Note: the PDK is modified. The flow below ran on ASAP7 with modified .lib files, in which the cells' delays, pin capacitances and power were randomly rescaled. The results are therefore not those of the original ASAP7. The other PDK files (.lef, .gds, wire RC) are unchanged.

### config.mk
export PLATFORM = asap7
export DESIGN_NAME = stream_arbiter
export DESIGN_NICKNAME = d
export VERILOG_FILES = /design/src/rtl/stream_arbiter.sv
export SDC_FILE = /design/constraint.sdc
export NUM_CORES = 1
export LEC_CHECK = 0
export BUFFER_PORTS_ARGS = -buffer_cell BUFx3_ASAP7_75t_R
export CELL_PAD_IN_SITES_DETAIL_PLACEMENT = 1
export CELL_PAD_IN_SITES_GLOBAL_PLACEMENT = 1
export CORE_MARGIN = 3
export CORE_UTILIZATION = 38
export CORNER = TC
export CTS_CLUSTER_DIAMETER = 20
export DETAILED_ROUTE_END_ITERATION = 10
export PLACE_DENSITY = 0.79
export SETUP_SLACK_MARGIN = 30.0
export SYNTH_ARGS = -nofsm -noshare
export SYNTH_HDL_FRONTEND = slang
export SYNTH_SLANG_ARGS = --single-unit
export TC_NLDM_LIB_FILES = /design/modified/asap7sc7p5t_AO_RVT_TT_nldm_211120.lib /design/modified/asap7sc7p5t_INVBUF_RVT_TT_nldm_220122.lib /design/modified/asap7sc7p5t_OA_RVT_TT_nldm_211120.lib /design/modified/asap7sc7p5t_SIMPLE_RVT_TT_nldm_211120.lib /design/modified/asap7sc7p5t_SEQ_RVT_TT_nldm_220123.lib
### constraint.sdc
# times in ps, capacitances in fF
create_clock -name clock -period 400 [get_ports clock]
set_input_delay 20 -clock clock [delete_from_list [all_inputs] [get_ports clock]]
set_output_delay 20 -clock clock [all_outputs]
set_load 10 [all_outputs]
### src/rtl/stream_arbiter.sv
`default_nettype none
// ----------------------------------------------------------------------------
// stream_arbiter: round-robin burst arbiter feeding one registered output stage
// Revision: 1.0
// ----------------------------------------------------------------------------
module stream_arbiter #(
  parameter int NUM_INPUTS = 4,
  parameter int WIDTH_BITS = 8,
  parameter int MAX_BURST  = 4,
  parameter int SRC_BITS   = $clog2(NUM_INPUTS)
) (
  input  logic                             clock,
  input  logic                             reset_n,
  input  logic [NUM_INPUTS-1:0]            input_valid,
  output logic [NUM_INPUTS-1:0]            input_ready,
  input  logic [NUM_INPUTS*WIDTH_BITS-1:0] input_data,
  input  logic [NUM_INPUTS-1:0]            input_last,
  output logic                             output_valid,
  input  logic                             output_ready,
  output logic [WIDTH_BITS-1:0]            output_data,
  output logic                             output_last,
  output logic [SRC_BITS-1:0]              output_source
);

  localparam int CNT_BITS = $clog2(MAX_BURST + 1);

  typedef enum logic {
    IDLE  = 1'b0,
    GRANT = 1'b1
  } state_t;

  state_t                state;
  state_t                state_next;
  logic [SRC_BITS-1:0]   grant_idx;
  logic [SRC_BITS-1:0]   last_grant;
  logic [SRC_BITS-1:0]   rr_idx;
  logic                  rr_found;
  logic [CNT_BITS-1:0]   beat_cnt;
  logic [WIDTH_BITS-1:0] data_arr [NUM_INPUTS];
  logic                  slot_free;
  logic                  accept;
  logic                  burst_end;

  genvar gi;
  generate
    for (gi = 0; gi < NUM_INPUTS; gi++) begin : g_unpack
      assign data_arr[gi] = input_data[gi*WIDTH_BITS +: WIDTH_BITS];
    end
  endgenerate

  // The output register can take a beat when empty or draining this cycle.
  assign slot_free = !output_valid || output_ready;
  assign accept    = (state == GRANT) && input_valid[grant_idx] && slot_free;
  assign burst_end = accept &&
                     (input_last[grant_idx] || (beat_cnt == CNT_BITS'(MAX_BURST - 1)));

  always_comb begin : rr_search
    int unsigned         cand;
    logic [SRC_BITS-1:0] cand_idx;
    rr_found = 1'b0;
    rr_idx   = '0;
    cand     = 0;
    cand_idx = '0;
    for (int off = 1; off <= NUM_INPUTS; off++) begin
      cand     = (32'(last_grant) + 32'(off)) % 32'(NUM_INPUTS);
      cand_idx = cand[SRC_BITS-1:0];
      if (!rr_found && input_valid[cand_idx]) begin
        rr_found = 1'b1;
        rr_idx   = cand_idx;
      end
    end
  end

  always_comb begin
    input_ready = '0;
    if (state == GRANT) begin
      input_ready[grant_idx] = slot_free;
    end
  end

  always_comb begin
    state_next = state;
    case (state)
      IDLE:    if (rr_found)  state_next = GRANT;
      GRANT:   if (burst_end) state_next = IDLE;
      default: state_next = IDLE;
    endcase
  end

  always_ff @(posedge clock or negedge reset_n) begin
    if (!reset_n) begin
      state      <= IDLE;
      grant_idx  <= '0;
      last_grant <= SRC_BITS'(NUM_INPUTS - 1);
      beat_cnt   <= '0;
    end else begin
      state <= state_next;
      if (state == IDLE) begin
        if (rr_found) begin
          grant_idx <= rr_idx;
          beat_cnt  <= '0;
        end
      end else if (accept) begin
        beat_cnt <= beat_cnt + 1'b1;
        if (burst_end) begin
          last_grant <= grant_idx;
        end
      end
    end
  end

  always_ff @(posedge clock or negedge reset_n) begin
    if (!reset_n) begin
      output_valid  <= 1'b0;
      output_data   <= '0;
      output_last   <= 1'b0;
      output_source <= '0;
    end else if (accept) begin
      // A new beat overwrites a draining one so a burst streams at full rate.
      output_valid  <= 1'b1;
      output_data   <= data_arr[grant_idx];
      output_last   <= burst_end;
      output_source <= grant_idx;
    end else if (output_valid && output_ready) begin
      output_valid <= 1'b0;
    end
  end

endmodule
`default_nettype wire
### asap7_excerpts/config.mk
# From asap7/config.mk (excerpt)
# The design's config.mk overrides what is set with ?=.
export DONT_USE_CELLS          = *x1p*_ASAP7* *xp*_ASAP7*
export DONT_USE_CELLS          += SDF* ICG*
export IO_PLACER_H             ?= M4
export IO_PLACER_V             ?= M5
export PLACE_DENSITY ?= 0.60
export MIN_ROUTING_LAYER       ?= M2
export MIN_CLK_ROUTING_LAYER   ?= M4
export MAX_ROUTING_LAYER       ?= M7
### asap7_excerpts/tech.lef
# From asap7/lef/asap7_tech_1x_201209.lef (excerpt)
LAYER M2
  TYPE ROUTING ;
  DIRECTION HORIZONTAL ;
  WIDTH 0.018 ;
  PITCH 0.045 0.036 ;
END M2
LAYER M3
  TYPE ROUTING ;
  DIRECTION VERTICAL ;
  PITCH 0.036 ;
  WIDTH 0.018 ;
END M3
LAYER M4
  TYPE ROUTING ;
  DIRECTION HORIZONTAL ;
  PITCH 0.048 ;
  WIDTH 0.024 ;
END M4
LAYER M5
  TYPE ROUTING ;
  DIRECTION VERTICAL ;
  PITCH 0.048 ;
  WIDTH 0.024 ;
END M5
LAYER M6
  TYPE ROUTING ;
  DIRECTION HORIZONTAL ;
  PITCH 0.064 ;
  WIDTH 0.032 ;
END M6
LAYER M7
  TYPE ROUTING ;
  DIRECTION VERTICAL ;
  PITCH 0.064 ;
  WIDTH 0.032 ;
  TYPE ROUTING ;
  DIRECTION VERTICAL ;
END M7
# From asap7/lef/asap7sc7p5t_28_R_1x_220121a.lef (excerpt)
SITE asap7sc7p5t
  CLASS CORE ;
  SIZE 0.054 BY 0.270 ;
END asap7sc7p5t
### asap7_excerpts/setRC.tcl
# From asap7/setRC.tcl (excerpt)
# Resistance in kohm and capacitance in fF, per um of wire. Final timing uses extracted values instead.
set_layer_rc -layer M2 -resistance 4.62311E-02 -capacitance 1.84542E-01
set_layer_rc -layer M3 -resistance 3.63251E-02 -capacitance 1.53955E-01
set_layer_rc -layer M4 -resistance 2.03083E-02 -capacitance 1.89434E-01
set_layer_rc -layer M5 -resistance 1.93005E-02 -capacitance 1.71593E-01
set_layer_rc -layer M6 -resistance 1.18619E-02 -capacitance 1.76146E-01
set_layer_rc -layer M7 -resistance 1.25311E-02 -capacitance 1.47030E-01
set_wire_rc -signal -resistance 3.23151E-02 -capacitance 1.73323E-01
set_wire_rc -clock -resistance 5.13971E-02 -capacitance 1.44549E-01
### asap7_excerpts/modified/cells.lib
/* modified .lib (not the original values) */
/* Excerpt of the modified library that the flow read. It holds, for a selection of cell families,
   the type with the most total area after synthesis of the first run. Some cells of the worst setup
   path after layout of the first run are included. Delay tables are given for some arcs of that
   path, cut to the rows and columns near its slews and loads. Where several tables fit an arc's
   edges, the slowest sets its delay; tables that set no delay on this path are left out. The other
   tables are samples, cut to their first index points. All files have the units and conditions of
   the first. Other cells, attributes and tables are omitted. */
/* /design/modified/asap7sc7p5t_AO_RVT_TT_nldm_211120.lib (modified) */
library (asap7sc7p5t_AO_RVT_TT_nldm_211120) {
  delay_model : table_lookup;
  capacitive_load_unit (1,ff);
  leakage_power_unit : "1pW";
  time_unit : "1ps";
  voltage_unit : "1V";
  input_threshold_pct_fall : 50;
  input_threshold_pct_rise : 50;
  nom_voltage : 0.7;
  output_threshold_pct_fall : 50;
  output_threshold_pct_rise : 50;
  slew_lower_threshold_pct_fall : 10;
  slew_lower_threshold_pct_rise : 10;
  slew_upper_threshold_pct_fall : 90;
  slew_upper_threshold_pct_rise : 90;
  lu_table_template (delay_template_7x7_x1) {
    variable_1 : input_net_transition;
    variable_2 : total_output_net_capacitance;
  }
  power_lut_template (power_template_7x7_x1) {
    variable_1 : input_transition_time;
    variable_2 : total_output_net_capacitance;
  }
  cell (AO21x1_ASAP7_75t_R) {
    area : 0.08748;
    leakage_power () {
      value : 95.8531;
    }
    pin (Y) {
      direction : output;
      function : "(A1 * A2) + (B)";
      max_capacitance : 46.08;
      timing () {
        related_pin : "A1";
        timing_sense : positive_unate;
        timing_type : combinational;
        cell_rise (delay_template_7x7_x1) {
          index_1 ("5, 10, 20");
          index_2 ("0.72, 1.44, 2.88");
          values ( \
            "22.7185, 27.1775, 35.2801", \
            "24.228, 28.6849, 36.7801", \
            "27.0009, 31.4626, 39.5742" \
          );
        }
      }
      internal_power () {
        related_pin : "B";
        when : "(!A1 * !A2)";
        rise_power (power_template_7x7_x1) {
          index_1 ("5, 10, 20");
          index_2 ("0.72, 1.44");
          values ( \
            "0.173844, 0.180817", \
            "0.166689, 0.173268", \
            "0.159678, 0.165223" \
          );
        }
      }
    }
    pin (A1) {
      direction : input;
      capacitance : 0.617188;
      rise_capacitance : 0.617188;
      fall_capacitance : 0.607702;
    }
    pin (A2) {
      direction : input;
      capacitance : 0.632722;
      rise_capacitance : 0.632722;
      fall_capacitance : 0.632267;
    }
    pin (B) {
      direction : input;
      capacitance : 0.633518;
      rise_capacitance : 0.626606;
      fall_capacitance : 0.633518;
    }
  }
}
/* /design/modified/asap7sc7p5t_INVBUF_RVT_TT_nldm_220122.lib (modified) */
library (asap7sc7p5t_INVBUF_RVT_TT_nldm_211120) {
  lu_table_template (delay_template_7x7_x1) {
    variable_1 : input_net_transition;
    variable_2 : total_output_net_capacitance;
  }
  cell (BUFx2_ASAP7_75t_R) {
    area : 0.0729;
    leakage_power () {
      value : 121.419;
    }
    pin (Y) {
      direction : output;
      function : "A";
      max_capacitance : 92.16;
    }
    pin (A) {
      direction : input;
      capacitance : 0.55565;
      rise_capacitance : 0.55565;
      fall_capacitance : 0.555599;
    }
  }
  cell (BUFx3_ASAP7_75t_R) {
    area : 0.08748;
    pin (Y) {
      direction : output;
      function : "A";
      max_capacitance : 92.16;
      timing () {
        related_pin : "A";
        timing_sense : positive_unate;
        timing_type : combinational;
        cell_rise (delay_template_7x7_x1) {
          index_1 ("40, 80, 160");
          index_2 ("2.88, 5.76");
          values ( \
            "26.9462, 31.0363", \
            "33.8478, 37.9758", \
            "43.03, 47.3896" \
          );
        }
      }
    }
    pin (A) {
      direction : input;
      capacitance : 0.654774;
      rise_capacitance : 0.654774;
      fall_capacitance : 0.654749;
    }
  }
  cell (INVx1_ASAP7_75t_R) {
    area : 0.04374;
    leakage_power () {
      value : 28.6489;
    }
    pin (Y) {
      direction : output;
      function : "!A";
      max_capacitance : 46.08;
      timing () {
        related_pin : "A";
        timing_sense : negative_unate;
        timing_type : combinational;
        cell_rise (delay_template_7x7_x1) {
          index_1 ("5, 10, 20");
          index_2 ("0.72, 1.44");
          values ( \
            "5.66386, 8.06982", \
            "7.13348, 9.52504", \
            "9.50642, 12.5203" \
          );
        }
      }
    }
    pin (A) {
      direction : input;
      capacitance : 0.737714;
      rise_capacitance : 0.737714;
      fall_capacitance : 0.73738;
    }
  }
}
/* /design/modified/asap7sc7p5t_OA_RVT_TT_nldm_211120.lib (modified) */
library (asap7sc7p5t_OA_RVT_TT_nldm_211120) {
  lu_table_template (delay_template_7x7_x1) {
    variable_1 : input_net_transition;
    variable_2 : total_output_net_capacitance;
  }
  cell (OA211x2_ASAP7_75t_R) {
    area : 0.11664;
    leakage_power () {
      value : 76.0541;
    }
    pin (Y) {
      direction : output;
      function : "(A1 * B * C) + (A2 * B * C)";
      max_capacitance : 92.16;
      timing () {
        related_pin : "B";
        timing_sense : positive_unate;
        timing_type : combinational;
        when : "(A1 * !A2 * C)";
        cell_rise (delay_template_7x7_x1) {
          index_1 ("10, 20, 40");
          index_2 ("1.44, 2.88");
          values ( \
            "35.4811, 40.7", \
            "38.4948, 43.7112", \
            "44.4468, 49.567" \
          );
        }
      }
    }
    pin (A1) {
      direction : input;
      capacitance : 0.409997;
      rise_capacitance : 0.405823;
      fall_capacitance : 0.409997;
    }
    pin (A2) {
      direction : input;
      capacitance : 0.434203;
      rise_capacitance : 0.433987;
      fall_capacitance : 0.434203;
    }
    pin (B) {
      direction : input;
      capacitance : 0.330802;
      rise_capacitance : 0.330802;
      fall_capacitance : 0.325541;
    }
    pin (C) {
      direction : input;
      capacitance : 0.339741;
      rise_capacitance : 0.339741;
      fall_capacitance : 0.332519;
    }
  }
}
/* /design/modified/asap7sc7p5t_SIMPLE_RVT_TT_nldm_211120.lib (modified) */
library (asap7sc7p5t_SIMPLE_RVT_TT_nldm_211120) {
  lu_table_template (delay_template_7x7_x1) {
    variable_1 : input_net_transition;
    variable_2 : total_output_net_capacitance;
  }
  power_lut_template (power_template_7x7_x1) {
    variable_1 : input_transition_time;
    variable_2 : total_output_net_capacitance;
  }
  cell (AND2x2_ASAP7_75t_R) {
    area : 0.08748;
    leakage_power () {
      value : 89.8716;
    }
    pin (Y) {
      direction : output;
      function : "(A * B)";
      max_capacitance : 92.16;
      timing () {
        related_pin : "A";
        timing_sense : positive_unate;
        timing_type : combinational;
        cell_rise (delay_template_7x7_x1) {
          index_1 ("5, 10, 20");
          index_2 ("1.44, 2.88, 5.76");
          values ( \
            "14.1276, 16.7327, 21.2588", \
            "15.0082, 17.6054, 22.149", \
            "16.6866, 19.2794, 23.8113" \
          );
        }
      }
      internal_power () {
        related_pin : "B";
        rise_power (power_template_7x7_x1) {
          index_1 ("5, 10");
          index_2 ("1.44, 2.88, 5.76");
          values ( \
            "0.260895, 0.272706, 0.2848", \
            "0.255855, 0.267537, 0.279908" \
          );
        }
      }
    }
    pin (A) {
      direction : input;
      capacitance : 0.570325;
      rise_capacitance : 0.570325;
      fall_capacitance : 0.554722;
    }
    pin (B) {
      direction : input;
      capacitance : 0.62106;
      rise_capacitance : 0.620709;
      fall_capacitance : 0.62106;
    }
  }
  cell (NAND2x1_ASAP7_75t_R) {
    area : 0.08748;
    leakage_power () {
      value : 48.3548;
    }
    pin (Y) {
      direction : output;
      function : "(!A) + (!B)";
      max_capacitance : 46.08;
      timing () {
        related_pin : "A";
        timing_sense : negative_unate;
        timing_type : combinational;
        cell_rise (delay_template_7x7_x1) {
          index_1 ("80, 160");
          index_2 ("0.72, 1.44");
          values ( \
            "28.6074, 34.1505", \
            "39.6245, 47.1897" \
          );
        }
      }
    }
    pin (A) {
      direction : input;
      capacitance : 0.92087;
      rise_capacitance : 0.92087;
      fall_capacitance : 0.887193;
    }
    pin (B) {
      direction : input;
      capacitance : 0.921008;
      rise_capacitance : 0.919624;
      fall_capacitance : 0.921008;
    }
  }
  cell (NOR2x1_ASAP7_75t_R) {
    area : 0.08748;
    leakage_power () {
      value : 42.6727;
    }
    pin (Y) {
      direction : output;
      function : "(!A * !B)";
      max_capacitance : 46.08;
      timing () {
        related_pin : "A";
        timing_sense : negative_unate;
        timing_type : combinational;
        cell_rise (delay_template_7x7_x1) {
          index_1 ("5, 10, 20");
          index_2 ("0.72, 1.44, 2.88");
          values ( \
            "6.83716, 8.90402, 12.9758", \
            "7.94484, 10.028, 14.1209", \
            "9.70351, 12.0216, 16.1364" \
          );
        }
      }
    }
    pin (A) {
      direction : input;
      capacitance : 1.23167;
      rise_capacitance : 1.1854;
      fall_capacitance : 1.23167;
    }
    pin (B) {
      direction : input;
      capacitance : 1.25113;
      rise_capacitance : 1.25113;
      fall_capacitance : 1.24809;
    }
  }
  cell (OR2x2_ASAP7_75t_R) {
    area : 0.08748;
    leakage_power () {
      value : 129.16;
    }
    pin (Y) {
      direction : output;
      function : "(A) + (B)";
      max_capacitance : 92.16;
    }
    pin (A) {
      direction : input;
      capacitance : 0.597926;
      rise_capacitance : 0.58464;
      fall_capacitance : 0.597926;
    }
    pin (B) {
      direction : input;
      capacitance : 0.614502;
      rise_capacitance : 0.614502;
      fall_capacitance : 0.61308;
    }
  }
  cell (OR3x1_ASAP7_75t_R) {
    area : 0.08748;
    pin (Y) {
      direction : output;
      function : "(A) + (B) + (C)";
      max_capacitance : 46.08;
      timing () {
        related_pin : "B";
        timing_sense : positive_unate;
        timing_type : combinational;
        cell_rise (delay_template_7x7_x1) {
          index_1 ("20, 40, 80");
          index_2 ("5.76, 11.52");
          values ( \
            "51.4982, 81.5676", \
            "57.1344, 87.1875", \
            "64.4225, 94.6763" \
          );
        }
      }
    }
    pin (A) {
      direction : input;
      capacitance : 0.697981;
      rise_capacitance : 0.697981;
      fall_capacitance : 0.695506;
    }
    pin (B) {
      direction : input;
      capacitance : 0.652613;
      rise_capacitance : 0.639257;
      fall_capacitance : 0.652613;
    }
    pin (C) {
      direction : input;
      capacitance : 0.652951;
      rise_capacitance : 0.638348;
      fall_capacitance : 0.652951;
    }
  }
  cell (TIEHIx1_ASAP7_75t_R) {
    area : 0.04374;
    leakage_power () {
      value : 0.543636;
    }
    pin (H) {
      direction : output;
      function : "1";
    }
  }
}
/* /design/modified/asap7sc7p5t_SEQ_RVT_TT_nldm_220123.lib (modified) */
library (asap7sc7p5t_SEQ_RVT_TT_nldm_220123) {
  lu_table_template (delay_template_7x7) {
    variable_1 : input_net_transition;
    variable_2 : total_output_net_capacitance;
  }
  power_lut_template (passive_power_template_7x1) {
    variable_1 : input_transition_time;
  }
  cell (DFFASRHQNx1_ASAP7_75t_R) {
    area : 0.37908;
    leakage_power () {
      value : 265.471;
    }
    pin (QN) {
      direction : output;
      function : "IQN";
      max_capacitance : 46.08;
      timing () {
        related_pin : "CLK";
        timing_sense : non_unate;
        timing_type : rising_edge;
        cell_fall (delay_template_7x7) {
          index_1 ("40, 80");
          index_2 ("5.76, 11.52");
          values ( \
            "110.605, 136.786", \
            "120.557, 146.742" \
          );
        }
      }
    }
    pin (CLK) {
      direction : input;
      capacitance : 0.592511;
      rise_capacitance : 0.592511;
      fall_capacitance : 0.590203;
      internal_power () {
        when : "(!D * !RESETN * !SETN * !QN)";
        rise_power (passive_power_template_7x1) {
          index_1 ("5, 10");
          values ( \
            "0.400521, 0.396162" \
          );
        }
      }
    }
    pin (D) {
      direction : input;
      capacitance : 0.718949;
      rise_capacitance : 0.718949;
      fall_capacitance : 0.715206;
    }
    pin (RESETN) {
      direction : input;
      capacitance : 0.946931;
      rise_capacitance : 0.946931;
      fall_capacitance : 0.943775;
    }
    pin (SETN) {
      direction : input;
      capacitance : 1.3817;
      rise_capacitance : 1.37887;
      fall_capacitance : 1.3817;
    }
    ff (IQN,IQNN) {
      clear : "!SETN";
      clocked_on : "CLK";
      next_state : "!D";
      preset : "!RESETN";
    }
  }
}
(results with the modified .lib)
# Yosys cells after proc, flatten, opt, wreduce, memory -nomap -nowiden
# Cells that the tools add are included.
classes:
  n_addsub: 5
  magnitude_cmp: 7
  n_eq_ne: 2
  muxes: 34
  n_bitwise: 3
  reduce_logical: 19
op_table:
  columns: ["cell", "count"]
  rows:
  - ["$bmux W8 S2", 1]
  - ["$mux W8", 2]
  - ["$lt A2 B3 Y1 const B", 5]
  - ["$mux W1", 15]
  - ["$bmux W1 S2", 6]
  - ["$mux W3", 3]
  - ["$logic_and A1 B1 Y1", 8]
  - ["$mux W2", 4]
  - ["$add A2 B1 Y2 const B", 2]
  - ["$add A2 B2 Y2 const B", 2]
  - ["$and A4 B4 Y4", 1]
  - ["$logic_not A1 Y1", 4]
  - ["$mux W4", 1]
  - ["$reduce_and A2 Y1", 2]
  - ["$reduce_bool A2 Y1", 2]
  - ["$add A3 B1 Y3 const B", 1]
  - ["$eq A3 B2 Y1 const B", 1]
  - ["$ge A3 B3 Y1 const B", 1]
  - ["$not A2 Y3", 1]
  - ["$reduce_and A3 Y1", 1]
  - ["$demux W1 S2", 1]
  - ["$ge A2 B1 Y1 const B", 1]
  - ["$logic_or A1 B1 Y1", 2]
  - ["$ne A2 B1 Y1 const B", 1]
  - ["2 further kinds", 2]
totals:
  reg_bits: 20
  out_inout_bits: 16
  elab_cells: 78

# Depth between registers and ports, before layout
# Gate-level depths: netlist of the first run.
depth:
  word_depth: 15
  ltp_mapped: 7
  mapped_depth_nobuf: 5

# Worst setup path before layout of the first run
# No wires, ideal clock.
synth_path:
  kind: "register -> register"
  startpoint: "register grant_idx[0]"
  endpoint: "register last_grant[1]"
  arrival_time_ps: 269.8
  slack_ps: 103.6
  path_stages_with_launch: 8
  period_less_slack_ps: 296.4
  cell_sequence: "DFFASRHQNx1 -> INVx1 -> BUFx3 -> BUFx2 -> AND3x1 -> AOI211x1 -> NOR2x1 -> OA22x2"
synth_via:
  elab_chain_len: 6
  word_cells_on_any_way: 9
  classes_between: "mux (4); reduce/logical (5)"
synth_rtl:
  columns: ["item", "line_no", "source"]
  rows:
  - ["start, declared", "34", "logic [SRC_BITS-1:0] grant_idx;"]
  - ["start signal, assigned", "100", "grant_idx <= rr_idx;"]
  - ["$bmux W1 S2", "53", "assign accept = (state == GRANT) && input_valid[grant_idx] && slot_free;"]
  - ["$mux W1 (not written as such)", "53", null]
  - ["$logic_and A1 B1 Y1 (2 in series)", "53", null]
  - ["$logic_and A1 B1 Y1", "54", "assign burst_end = accept &&"]
  - ["$reduce_and A3 Y1 (no line) *", null, null]
  - ["end signal, assigned", "94", "last_grant <= SRC_BITS'(NUM_INPUTS - 1);"]
  - ["end signal, assigned", "106", "last_grant <= grant_idx;"]
  - ["end, declared", "35", "logic [SRC_BITS-1:0] last_grant;"]
# Mark *: on every way between the ends. The rest lies on a longest branch, timed or not. The select of a mux whose other input is x is not followed.
# A chain may end at the register's enable or synchronous reset.

# Worst setup path after layout of the first run
layout_path:
  startpoint: "register grant_idx[0]"
  endpoint: "register state"
layout_via:
  elab_chain_len: 7
  word_cells_on_any_way: 10
  classes_between: "mux (6); reduce/logical (4)"
layout_rtl:
  columns: ["item", "line_no", "source"]
  rows:
  - ["$bmux W1 S2", "53", null]
  - ["$mux W1 (not written as such)", "53", null]
  - ["$logic_and A1 B1 Y1 (2 in series)", "53", null]
  - ["$logic_and A1 B1 Y1 *", "54", null]
  - ["$mux W1 *", "85", "GRANT: if (burst_end) state_next = IDLE;"]
  - ["$pmux W1 S2 *", "83", "case (state)"]
  - ["net state_next", "33", "state_t state_next;"]
  - ["end signal, assigned", "97", "state <= state_next;"]
  - ["end, declared", "32", "state_t state;"]
# The timed path passes the listed nets; every way through them passes the cells marked *. The select of a mux whose other input is x is not followed.

# Cells and area after synthesis of the first run, for the excerpt's cell types
synth_cell_usage:
  columns: ["lib_cell", "count", "area_um2"]
  rows:
  - ["DFFASRHQNx1", 20, 7.582]
  - ["AO21x1", 32, 2.799]
  - ["AND2x2", 22, 1.925]
  - ["OA211x2", 11, 1.283]
  - ["INVx1", 26, 1.137]
  - ["OR2x2", 10, 0.875]
  - ["NOR2x1", 7, 0.612]
  - ["NAND2x1", 6, 0.525]
  - ["BUFx2", 5, 0.364]
  - ["BUFx3", 4, 0.350]
  - ["OR3x1", 4, 0.350]
  - ["TIEHIx1", 1, 0.044]
  - ["types not in the excerpt (12)", 28, 3.368]
  - ["all cells", 176, 21.214]

# Cell delays on the worst setup path of the routed design of the first run
# Loads are pin plus wire capacitance. Wire resistance can move a delay away from a plain table lookup.
layout_launch:
  kind: "register -> register"
  launch_clk_at_ps: 48.2
layout_path_arcs:
  columns: ["lib_cell", "arc", "edge_in_out", "input_wire_delay_ps", "in_slew_ps", "fanout", "output_load_fF", "arc_delay_ps", "out_arrival_ps"]
  rows:
  - ["DFFASRHQNx1", "CLK to QN", "rise to fall", 0.0, 40.1, 8, 7.36, 117.7, 166.0]
  - ["NAND2x1", "A to Y", "fall to rise", 0.3, 83.4, 2, 1.24, 33.1, 199.4]
  - ["OA211x2", "B to Y", "rise to rise", 0.0, 33.4, 2, 2.26, 45.3, 244.7]
  - ["OR3x1", "B to Y", "rise to rise", 0.1, 24.8, 9, 7.98, 64.0, 308.8]
  - ["BUFx3", "A to Y", "rise to rise", 0.4, 100.5, 5, 3.91, 37.4, 346.7]
  - ["OA22x2", "A1 to Y", "rise to rise", 0.2, 18.1, 1, 0.88, 31.3, 378.2]
layout_path_end:
  arrival_time_ps: 378.3
  required_time_ps: 428.8
  slack_ps: 50.5

(results with the modified .lib)
==> results of run 1 <==
## metal layers
metal	routed length, um	up-vias	GRT usage
M5	78	0	0.0322
M6	0	0	0
M3	263	113	0.0775
M4	72	42	0.0194
M1	-	732	-
M7	0	-	0
M2	229	990	0.0810
## cells by family (layout without fill, tap and decap cells)
group                  Yosys count  count (layout)
DFF                             20              20
buffers and inverters           36              97
other                            1              20
AOI/OAI and AO/OA               61              61
and+or+nand+nor                 58              58
## critical path, cell delays in order, from the launching register on
cell and delay, ps:
DFFASRHQNx1_ASAP7_75t_R 118, NAND2x1_ASAP7_75t_R 33, OA211x2_ASAP7_75t_R 45, OR3x1_ASAP7_75t_R 64
BUFx3_ASAP7_75t_R 37, OA22x2_ASAP7_75t_R 31
## synth_stat cells, drive strengths merged
library cell  count
AO221             3
AO32              2
NOR3              2
NOR2              7
NAND2             6
OR3               4
OA211            11
AO21             34
AND3              6
AO22              2
AND2             22
DFFASRHQN        20
BUF              10
OAI21             1
TIEHI             1
INV              26
OR4               1
OA22              3
OR2              10
AOI211            1
OA21              4
## through the flow
step,power [mW],util
global placement,0.626,0.543
finish,0.659,0.556
global route,0.681,0.556
CTS,0.663,0.556
detailed placement,0.629,0.543
floorplan,0.554,-
## repair_timing
action,in CTS,in global routing
endpoints found under the hold margin,21,0
endpoints found under the setup margin,0,3
hold buffers,4,0
gates resized for setup,0,1
## final timing paths
path,from,endpoint,cells past startpoint
worst max-delay path,grant_idx[0],state,5
worst min-delay path,reset_n,beat_cnt[0],4
worst max register to register,grant_idx[0],state,5
worst min register to register,output_source[1],output_source[1],3
max in group asynchronous,reset_n,last_grant[1],4
min in group clock,output_ready,output_valid,4
## registers in the layout (all words and copies together) (netlist names)
signal / cells
last_grant: 2
state: 1
output_source: 2
output_data: 8
grant_idx: 2
beat_cnt: 3
output_last: 1
output_valid: 1
## cell type report
cell class	count	area share
Timing Repair Buffer	67	0.201
Multi-Input combinational cell	119	0.401
Tap cell	52	0.0525
Clock buffer	4	0.0126
Tie cell	20	0.0303
Inverter	26	0.0399
Sequential cell	20	0.262
## where the power goes
| part | internal, mW | switching (mW) | total (mW) | leakage [nW] |
|---|---|---|---|---|
| sequential | 0.154 | 0.0237 | 0.178 | 3.26 |
| clock | 0.0143 | 0.0220 | 0.0363 | 0.364 |
| combinational | 0.222 | 0.223 | 0.445 | 12.9 |
==> results.tsv, run 1 <==
stage	metric	value	unit
run_status	result of the run	finished, final reports clean	
sta	worst-case headroom to the max-slew limit	0.672	
sta	Setup TNS Final	0	ps
finish	count of fill cells added during filler insertion	419	
yosys	synthesis-stage register bit count	20	
setup_path	reg-to-reg slack, setup	51	ps
placed_design	post-detailed-placement cell area	28.2	um2
routing	first drt pass iteration count	3	
flow_run	max-capacitance violation count	0	
yosys	post-synth cell types	24	
clocking	TritonCTS clock tree	built	
yosys	post-synthesis share of cell area spent on xor and xnor gates	0	
yosys	largest family of logic cells by synthesized area	compound AO/OA/AOI/OAI gates	
sta	unrepaired setup endpoints after global routing	no	
sta	part of the cycle the worst path needs	0.874	
routing	number of DRC violations after detailed routing	0	
setup_path	category of the most critical setup path	register to register	
power_and_ir_drop	pwr dens	22800	nW/um2
placed_design	number of buffers added on ports	58	
setup_path	arrival time reported for the critical path endpoint	378	ps
routing	Total Wirelength	643	um
floorplan	placeable core area	51.9	um2
sta	final setup violation count	0	
global_route	final global-route overflow total	0	
setup_path	required time reported for the critical path endpoint	429	ps
clocking	cts bufs inserted	3	
finish	final std cell area, no fill	28.9	um2
finish	final standard cell count with taps included and fillers excluded	308	
finish	combined area of the multi-input logic cells	11.6	um2
clocking	Bufs on Longest Clock Path	2	
finish	most common cell after layout, fill and taps aside	BUFx3_ASAP7_75t_R	
sta	worst setup skew after layout	4.81	ps
finish	Ant. Diodes	0	
floorplan	starting density of the core	0.408	
routing	count of vias placed by the detailed router	1877	
global_route	wire length of the first global-routing pass	966	um
routing	via count normalized by instance count	6.09	
floorplan	die height	13.5	um
clocking	# Post-CTS Setup Buffers	0	
yosys	part of the Yosys area used for sequential elements	0.357	
finish	Synth-to-Final Area Change	36.2	%
power_and_ir_drop	worst supply voltage drop on vdd	0.00437	V
global_route	Global Route Usage Sum	0.0426	
yosys	combined area of all synthesized cells	21.2	um2
floorplan	top-level I/O count	59	
sta	post-route worst hold slack	14.3	ps
finish	fin nets	300	
placed_design	HPWL after DPL	536	um
clocking	clock tree root buffer cell	BUFx2_ASAP7_75t_R	
yosys	simple-gate share of the synthesized area	0.247	
finish	highest-count cells in the layout ignoring fill and taps	BUFx3_ASAP7_75t_R (63), AO21x1_ASAP7_75t_R (32), INVx1_ASAP7_75t_R (25)	
sta	number of hold-slack violations in the final timing report	0	
yosys	cells after synthesis	176	
routing	Final ANT Viol Nets	0	
placed_design	number of placed instances with taps included	300	
placed_design	final estimated routing congestion in global placement	0.510	
clocking	total clock sinks	20	
yosys	average instance area after synthesis	0.121	um2
yosys	ranking of synthesized cells by area	DFFASRHQNx1_ASAP7_75t_R (36%), AO21x1_ASAP7_75t_R (13%), AND2x2_ASAP7_75t_R (9.1%)	
clocking	insertion delay to the later sink of the worst-skew pair	48	ps
yosys	YS warnings	1	
yosys	compound-cell area share of the yosys netlist	0.300	
setup_path	sort of element at the end of the critical path	register	
floorplan	Row Count	26	
routing	average wire per standard cell	2.09	um
global_route	via count of the first global-routing pass	1790	
floorplan	DIE WIDTH	13.5	um
worst_hold_path	type of the most critical hold path	input port to async pin	
global_route	largest net degree at the start of global routing	21	
yosys	adder-cell share of the synthesized area	0	
clocking	Clock Pin Slew Worst Setup and Hold Paths	40	ps
routing	number of DRC violations after detailed-routing iteration 0	53	
finish	Storage cell area	7.58	um2
sta	transition at the pin with the smallest max-transition slack	105	ps
yosys	post-synth top area cell	DFFASRHQNx1_ASAP7_75t_R	
clocking	# H-tree levels	1	
sta	upper clock frequency limit	2860	MHz
setup_path	CP startpoint kind	register	
sta	final setup slack of the worst path	50.5	ps
placed_design	setup slack after placement	45.7	ps
yosys	area share of the leading cell type in the synthesized netlist	0.357	
power_and_ir_drop	P_leak	16.5	nW
finish	fraction of layout instances using a drive strength above 1	0.484	
sta	max-slew violations	0	
setup_path	CP Max Fanout	9	
floorplan	area enclosed by the die boundary	181	um2
sta	Tmin final	349	ps
(Power assumes the default switching activity.)
==> run 2: changes to the inputs <==
--- a/config.mk
+++ b/config.mk
@@ -6,15 +6,17 @@
 export NUM_CORES = 1
 export LEC_CHECK = 0
 export BUFFER_PORTS_ARGS = -buffer_cell BUFx3_ASAP7_75t_R
-export CELL_PAD_IN_SITES_DETAIL_PLACEMENT = 1
+export CELL_PAD_IN_SITES_DETAIL_PLACEMENT = 0
 export CELL_PAD_IN_SITES_GLOBAL_PLACEMENT = 1
 export CORE_MARGIN = 3
 export CORE_UTILIZATION = 38
 export CORNER = TC
+export CTS_BUF_LIST = BUFx16f_ASAP7_75t_R
 export CTS_CLUSTER_DIAMETER = 20
 export DETAILED_ROUTE_END_ITERATION = 10
 export PLACE_DENSITY = 0.79
 export SETUP_SLACK_MARGIN = 30.0
+export SLEW_MARGIN = 20
 export SYNTH_ARGS = -nofsm -noshare
 export SYNTH_HDL_FRONTEND = slang
 export SYNTH_SLANG_ARGS = --single-unit
(results with the modified .lib)
==> results.tsv, run 2 (same netlist as run 1, synthesis figures left out) <==
stage	metric	value	unit	change
finish	count of fill cells added during filler insertion	294		-30%
routing	number of DRC violations after detailed-routing iteration 0	66		+25%
setup_path	category of the most critical setup path	register to register		
power_and_ir_drop	switching part of the total power	0.386		-0.0210
power_and_ir_drop	fraction of power consumed by combinational cells	0.632		-0.043
clocking	# Post-CTS Setup Buffers	0		unchanged
finish	most common cell after layout, fill and taps aside	BUFx3_ASAP7_75t_R		
floorplan	Row Count	26		unchanged
sta	unrepaired setup endpoints after global routing	no		
clocking	post-cts gate resize count	0		unchanged
routing	first drt pass iteration count	4		+1
setup_path	Crit-path slowest cell	DFFASRHQNx1_ASAP7_75t_R		
floorplan	starting density of the core	0.408		unchanged
global_route	largest net degree at the start of global routing	21		unchanged
routing	routed wl M3	252	um	-4.2%
finish	Ant. Diodes	0		unchanged
routing	average wire per standard cell	2.03	um	-2.6%
power_and_ir_drop	P_leak	17.5	nW	+5.8%
clocking	insertion delay to the later sink of the worst-skew pair	36	ps	-12 ps
finish	Synth-to-Final Area Change	38.8	%	
setup_path	Crit path max-delay family	compound AO/OA/AOI/OAI gates		
clocking	cts bufs inserted	3		unchanged
power_and_ir_drop	PnR Total Power	702	uW	+6.5%
clocking	TritonCTS clock tree	built		
routing	count of vias placed by the detailed router	1866		-0.59%
floorplan	area enclosed by the die boundary	181	um2	unchanged
clocking	clock tree root buffer cell	BUFx16f_ASAP7_75t_R		
sta	Tmin final	353	ps	+3.72 ps
run_status	result of the run	finished, final reports clean		
finish	final standard cell count with taps included and fillers excluded	307		-0.32%
placed_design	final estimated routing congestion in global placement	0.510		unchanged
setup_path	CP startpoint kind	register		
global_route	final global-route overflow total	0		unchanged
routing	number of DRC violations after detailed routing	0		unchanged
placed_design	number of placed instances with taps included	300		unchanged
global_route	Global Route Usage Sum	0.0409		-0.00174
finish	largest registers in the final layout	output_data: 8 flops, beat_cnt: 3 flops		
sta	transition at the pin with the smallest max-transition slack	130	ps	+24.7 ps
setup_path	sort of element at the end of the critical path	register		
finish	Reg with most FFs	output_data		
clocking	CTS Hold Buffers Added	3		-1
routing	Final ANT Viol Nets	0		unchanged
power_and_ir_drop	internal power summed over all cells	431	uW	+10%
finish	fin nets	299		-0.33%
clocking	# H-tree levels	1		unchanged
sta	final setup slack of the worst path	46.8	ps	-3.72 ps
floorplan	DIE WIDTH	13.5	um	unchanged
clocking	Clock Pin Slew Worst Setup and Hold Paths	11	ps	-29 ps
floorplan	top-level I/O count	59		unchanged
sta	Setup TNS Final	0	ps	unchanged
sta	upper clock frequency limit	2830	MHz	-1.1%
setup_path	required time reported for the critical path endpoint	413	ps	-16 ps
setup_path	slowest cell delay on critical path	103	ps	-15 ps
placed_design	setup slack after placement	45.4	ps	-0.296 ps
power_and_ir_drop	reported net switching power	271	uW	+1.0%
floorplan	placeable core area	51.9	um2	unchanged
setup_path	crit-path cells	INVx1, AO32x1, AOI211x1, OA22x2		
sta	worst-case headroom to the max-slew limit	0.595		-0.0772
worst_hold_path	type of the most critical hold path	input port to async pin		
power_and_ir_drop	worst supply voltage drop on vdd	0.00502	V	+15%
global_route	wire length of the first global-routing pass	927	um	-4.0%
finish	fraction of layout instances using a drive strength above 1	0.478		-0.00594
routing	DR WL M4	75	um	+4.2%
placed_design	HPWL after DPL	505	um	-5.8%
power_and_ir_drop	sequential power share	0.256		-0.014
routing	M2 Routed Length	214	um	-6.6%
finish	highest-count cells in the layout ignoring fill and taps	BUFx3_ASAP7_75t_R (63), AO21x1_ASAP7_75t_R (32), INVx1_ASAP7_75t_R (26)		
sta	max-slew violations	0		unchanged
setup_path	arrival time reported for the critical path endpoint	366	ps	-12 ps
routing	via count normalized by instance count	6.08		-0.26%
power_and_ir_drop	pwr dens	23800	nW/um2	+4.5%
flow_run	max-capacitance violation count	0		unchanged
sta	post-route worst hold slack	13.8	ps	-0.495 ps
sta	worst setup skew after layout	2.13	ps	-2.68 ps
setup_path	number of buffers and inverters on the critical path	1		unchanged
floorplan	die height	13.5	um	unchanged
sta	final setup violation count	0		unchanged
routing	Total Wirelength	624	um	-3.0%
sta	number of hold-slack violations in the final timing report	0		unchanged
clocking	total clock sinks	20		unchanged
clocking	Bufs on Longest Clock Path	2		unchanged
power_and_ir_drop	clock power share	0.113		+0.058
sta	part of the cycle the worst path needs	0.883		+0.00931
setup_path	CP Max Fanout	20		+11
finish	flip-flop count of the largest register after layout	8		unchanged
global_route	via count of the first global-routing pass	1734		-3.1%
placed_design	number of buffers added on ports	58		unchanged
-- run 2: cell count changes in the layout (fill, tap and decap cells not counted), sizes merged --
cell / change
BUF: -2
INV: +1
-- run 2: worst min-delay path, stage by stage --
cell	delay [ps]
BUFx2_ASAP7_75t_R	13
BUFx2_ASAP7_75t_R	15
BUFx3_ASAP7_75t_R	36
-- run 2: metal layers --
metal	GRT usage	vias to the layer above	part of all wire
M7	0	-	0
M6	0	0	0
M5	0.0335	2	0.13
M4	0.0210	43	0.12
M3	0.0702	113	0.40
M2	0.0782	978	0.34
M1	-	730	-
-- run 2: worst paths after layout --
kind / from / end / slack, ps / cells after the start
min reg2reg: output_source[1] / output_source[1] / 79 / 3
min in group clock: output_ready / output_valid / 23 / 3
min: reset_n / beat_cnt[0] / 14 / 3
max: grant_idx[0] / state / 47 / 4
max in group asynchronous: reset_n / output_source[0] / 323 / 4
max reg2reg: grant_idx[0] / state / 47 / 4
-- run 2: area by class of cell --
class                   count  area (um2)  area share
well taps                  52        1.52      0.0515
repair buffers             66        5.73       0.195
tie cells                  20       0.875      0.0297
multi-input cells         119        11.6       0.394
inverters                  26        1.14      0.0386
clock inverters             1      0.0583     0.00198
clock buffers               3       0.962      0.0327
flip-flops and latches     20        7.58       0.257
-- run 2: per-stage QoR --
stage	area (um2)	utilization
2_1_floorplan	22.0	-
3_3_place_gp	28.2	0.543
3_5_place_dp	28.2	0.543
4_1_cts	29.5	0.567
5_1_grt	29.5	0.567
6_report	29.5	0.567
-- run 2: power by group through the flow --
stage | combinational, mW | clock, mW | sequential, mW
detailed placement | 0.446 | 0 | 0.181
CTS | 0.447 | 0.0801 | 0.179
floorplan | 0.376 | 0 | 0.178
global placement | 0.445 | 0 | 0.181
global route | 0.462 | 0.0820 | 0.181
finish | 0.444 | 0.0791 | 0.180
==> run 3: changes to the inputs <==
==> constraint.sdc (replaced) <==
# times in ps, capacitances in fF
create_clock -name clock -period 400 [get_ports clock]
set_input_delay 80 -clock clock [delete_from_list [all_inputs] [get_ports clock]]
set_output_delay 80 -clock clock [all_outputs]
set_load 10 [all_outputs]
(results with the modified .lib)
==> results.tsv, run 3 (same netlist as run 1, synthesis figures left out) <==
stage	metric	value	unit	change
clocking	Clock Pin Slew Worst Setup and Hold Paths	12	ps	about the same
finish	most common cell after layout, fill and taps aside	BUFx3_ASAP7_75t_R		
clocking	total clock sinks	20		unchanged
setup_path	source of the worst register-to-register timing path	grant_idx[0]		
global_route	Global Route Usage Sum	0.0412		+0.000307
clocking	Bufs on Longest Clock Path	2		unchanged
sta	upper clock frequency limit	2860	MHz	+1.0%
setup_path	Register-to-Register Path Depth	6		+2
floorplan	starting density of the core	0.408		unchanged
finish	Reg with most FFs	output_data		
floorplan	Row Count	26		unchanged
finish	final standard cell count with taps included and fillers excluded	305		-0.65%
sta	Tmin final	350	ps	-3.51 ps
setup_path	required time reported for the critical path endpoint	320	ps	-93 ps
floorplan	top-level I/O count	59		unchanged
sta	worst setup skew after layout	1.77	ps	-0.363 ps
finish	highest-count cells in the layout ignoring fill and taps	BUFx3_ASAP7_75t_R (64), AO21x1_ASAP7_75t_R (32), INVx1_ASAP7_75t_R (26)		
power_and_ir_drop	pwr dens	24400	nW/um2	+2.4%
sta	worst-case headroom to the max-slew limit	0.767		+0.172
setup_path	category of the most critical setup path	register to output port		
finish	fin nets	297		-0.67%
routing	routed wl M3	247	um	-2.0%
finish	flip-flop count of the largest register after layout	8		unchanged
finish	fraction of layout instances using a drive strength above 1	0.474		-0.00412
flow_run	max-capacitance violation count	0		unchanged
finish	final core utilization	0.570		+0.00253
clocking	post-cts gate resize count	0		unchanged
finish	largest registers in the final layout	output_data: 8 flops, beat_cnt: 3 flops		
clocking	# Post-CTS Setup Buffers	0		unchanged
power_and_ir_drop	clock power share	0.136		+0.023
setup_path	arrival time reported for the critical path endpoint	270	ps	-96 ps
power_and_ir_drop	switching part of the total power	0.379		-0.00698
sta	number of hold-slack violations in the final timing report	0		unchanged
global_route	wire length of the first global-routing pass	933	um	+0.65%
global_route	largest net degree at the start of global routing	21		unchanged
floorplan	die height	13.5	um	unchanged
routing	Final ANT Viol Nets	0		unchanged
placed_design	HPWL after DPL	524	um	+3.8%
routing	count of vias placed by the detailed router	1822		-2.4%
clocking	TritonCTS clock tree	built		
routing	DR WL M4	72	um	-4.0%
sta	part of the cycle the worst path needs	0.874		-0.00878
routing	first drt pass iteration count	4		unchanged
sta	final setup violation count	0		unchanged
setup_path	CP Max Fanout	6		-70%
power_and_ir_drop	sequential power share	0.246		-0.010
floorplan	area enclosed by the die boundary	181	um2	unchanged
power_and_ir_drop	fraction of power consumed by combinational cells	0.619		-0.013
global_route	final global-route overflow total	0		unchanged
finish	Ant. Diodes	0		unchanged
setup_path	Reg2Reg Capture Point	last_grant[1]		
finish	final std cell area, no fill	29.6	um2	+0.45%
placed_design	final estimated routing congestion in global placement	0.506		-0.74%
clocking	cts bufs inserted	3		unchanged
power_and_ir_drop	P_leak	17.8	nW	+2.0%
clocking	insertion delay to the later sink of the worst-skew pair	36	ps	about the same
placed_design	number of buffers added on ports	58		unchanged
floorplan	DIE WIDTH	13.5	um	unchanged
power_and_ir_drop	reported net switching power	274	uW	+0.99%
placed_design	post-detailed-placement cell area	28.3	um2	+0.31%
routing	number of DRC violations after detailed-routing iteration 0	62		-6.1%
placed_design	number of placed instances with taps included	301		+0.33%
routing	M2 Routed Length	218	um	+1.9%
power_and_ir_drop	PnR Total Power	722	uW	+2.9%
finish	Synth-to-Final Area Change	39.4	%	
clocking	CTS Hold Buffers Added	0		-3
setup_path	reg-to-reg slack, setup	72	ps	+26 ps
clocking	# H-tree levels	1		unchanged
global_route	via count of the first global-routing pass	1733		-0.058%
setup_path	sort of element at the end of the critical path	output port		
sta	Setup TNS Final	0	ps	unchanged
worst_hold_path	type of the most critical hold path	input port to async pin		
setup_path	CP startpoint kind	register		
routing	Total Wirelength	623	um	-0.16%
sta	max-slew violations	0		unchanged
power_and_ir_drop	worst supply voltage drop on vdd	0.00486	V	-3.2%
power_and_ir_drop	internal power summed over all cells	448	uW	+4.0%
routing	via count normalized by instance count	5.97		-1.7%
sta	transition at the pin with the smallest max-transition slack	74.5	ps	-55.1 ps
clocking	clock tree root buffer cell	BUFx16f_ASAP7_75t_R		
routing	average wire per standard cell	2.04	um	+0.49%
sta	unrepaired setup endpoints after global routing	no		
floorplan	placeable core area	51.9	um2	unchanged
run_status	result of the run	finished, final reports clean		
routing	number of DRC violations after detailed routing	0		unchanged
==> run 3: changes by cell type in the layout (fill, tap and decap cells not counted), sizes merged <==
cell,delta
BUF,-1
INV,-1
==> run 3: layout make-up <==
type / count / area (um2)
tap: 52 / 1.52
tie: 20 / 0.875
clock buffer: 4 / 1.28
fill: 309 / 22.4
inverter: 26 / 1.14
sequential: 20 / 7.58
multi-input combinational: 119 / 11.6
timing repair buffer: 64 / 5.60
==> run 3: per-stage QoR <==
stage                     setup WS (ps)  hold slack (ps)
after floorplan                    75.1             47.7
after detailed placement           70.0             80.2
final                              50.3             43.1
after global routing               37.9             44.0
after global placement             76.8             79.8
after CTS                          49.4             43.8
==> run 3: metal layers <==
layer,vias up,global-route usage,share of wire
M1,726,-,-
M6,0,0,0
M3,107,0.0690,0.40
M5,0,0.0357,0.14
M2,940,0.0805,0.35
M4,49,0.0194,0.12
M7,-,0,0
==> run 3: how the worst max path moves through the flow <==
stage               cells past startpoint             end  slack (ps)    startpoint
floorplan                               4  input_ready[3]          75  grant_idx[0]
global placement                        6   last_grant[1]          77  grant_idx[0]
detailed placement                      6   last_grant[1]          70  grant_idx[0]
CTS                                     4  input_ready[3]          49         state
global route                            4  input_ready[3]          38         state
finish                                  4  input_ready[3]          50         state
==> run 3: power by group through the flow <==
stage / combinational, mW / sequential (mW) / clock [mW]
floorplan: 0.376 / 0.178 / 0
global placement: 0.449 / 0.179 / 0
detailed placement: 0.450 / 0.179 / 0
CTS: 0.450 / 0.178 / 0.0984
global route: 0.464 / 0.179 / 0.100
finish: 0.447 / 0.177 / 0.0981
==> run 3: critical path, cell delays in order, from the launching register on <==
cell and delay, ps:
DFFASRHQNx1_ASAP7_75t_R 93, OR2x2_ASAP7_75t_R 57, OR3x1_ASAP7_75t_R 44, INVx1_ASAP7_75t_R 8, BUFx3_ASAP7_75t_R 28
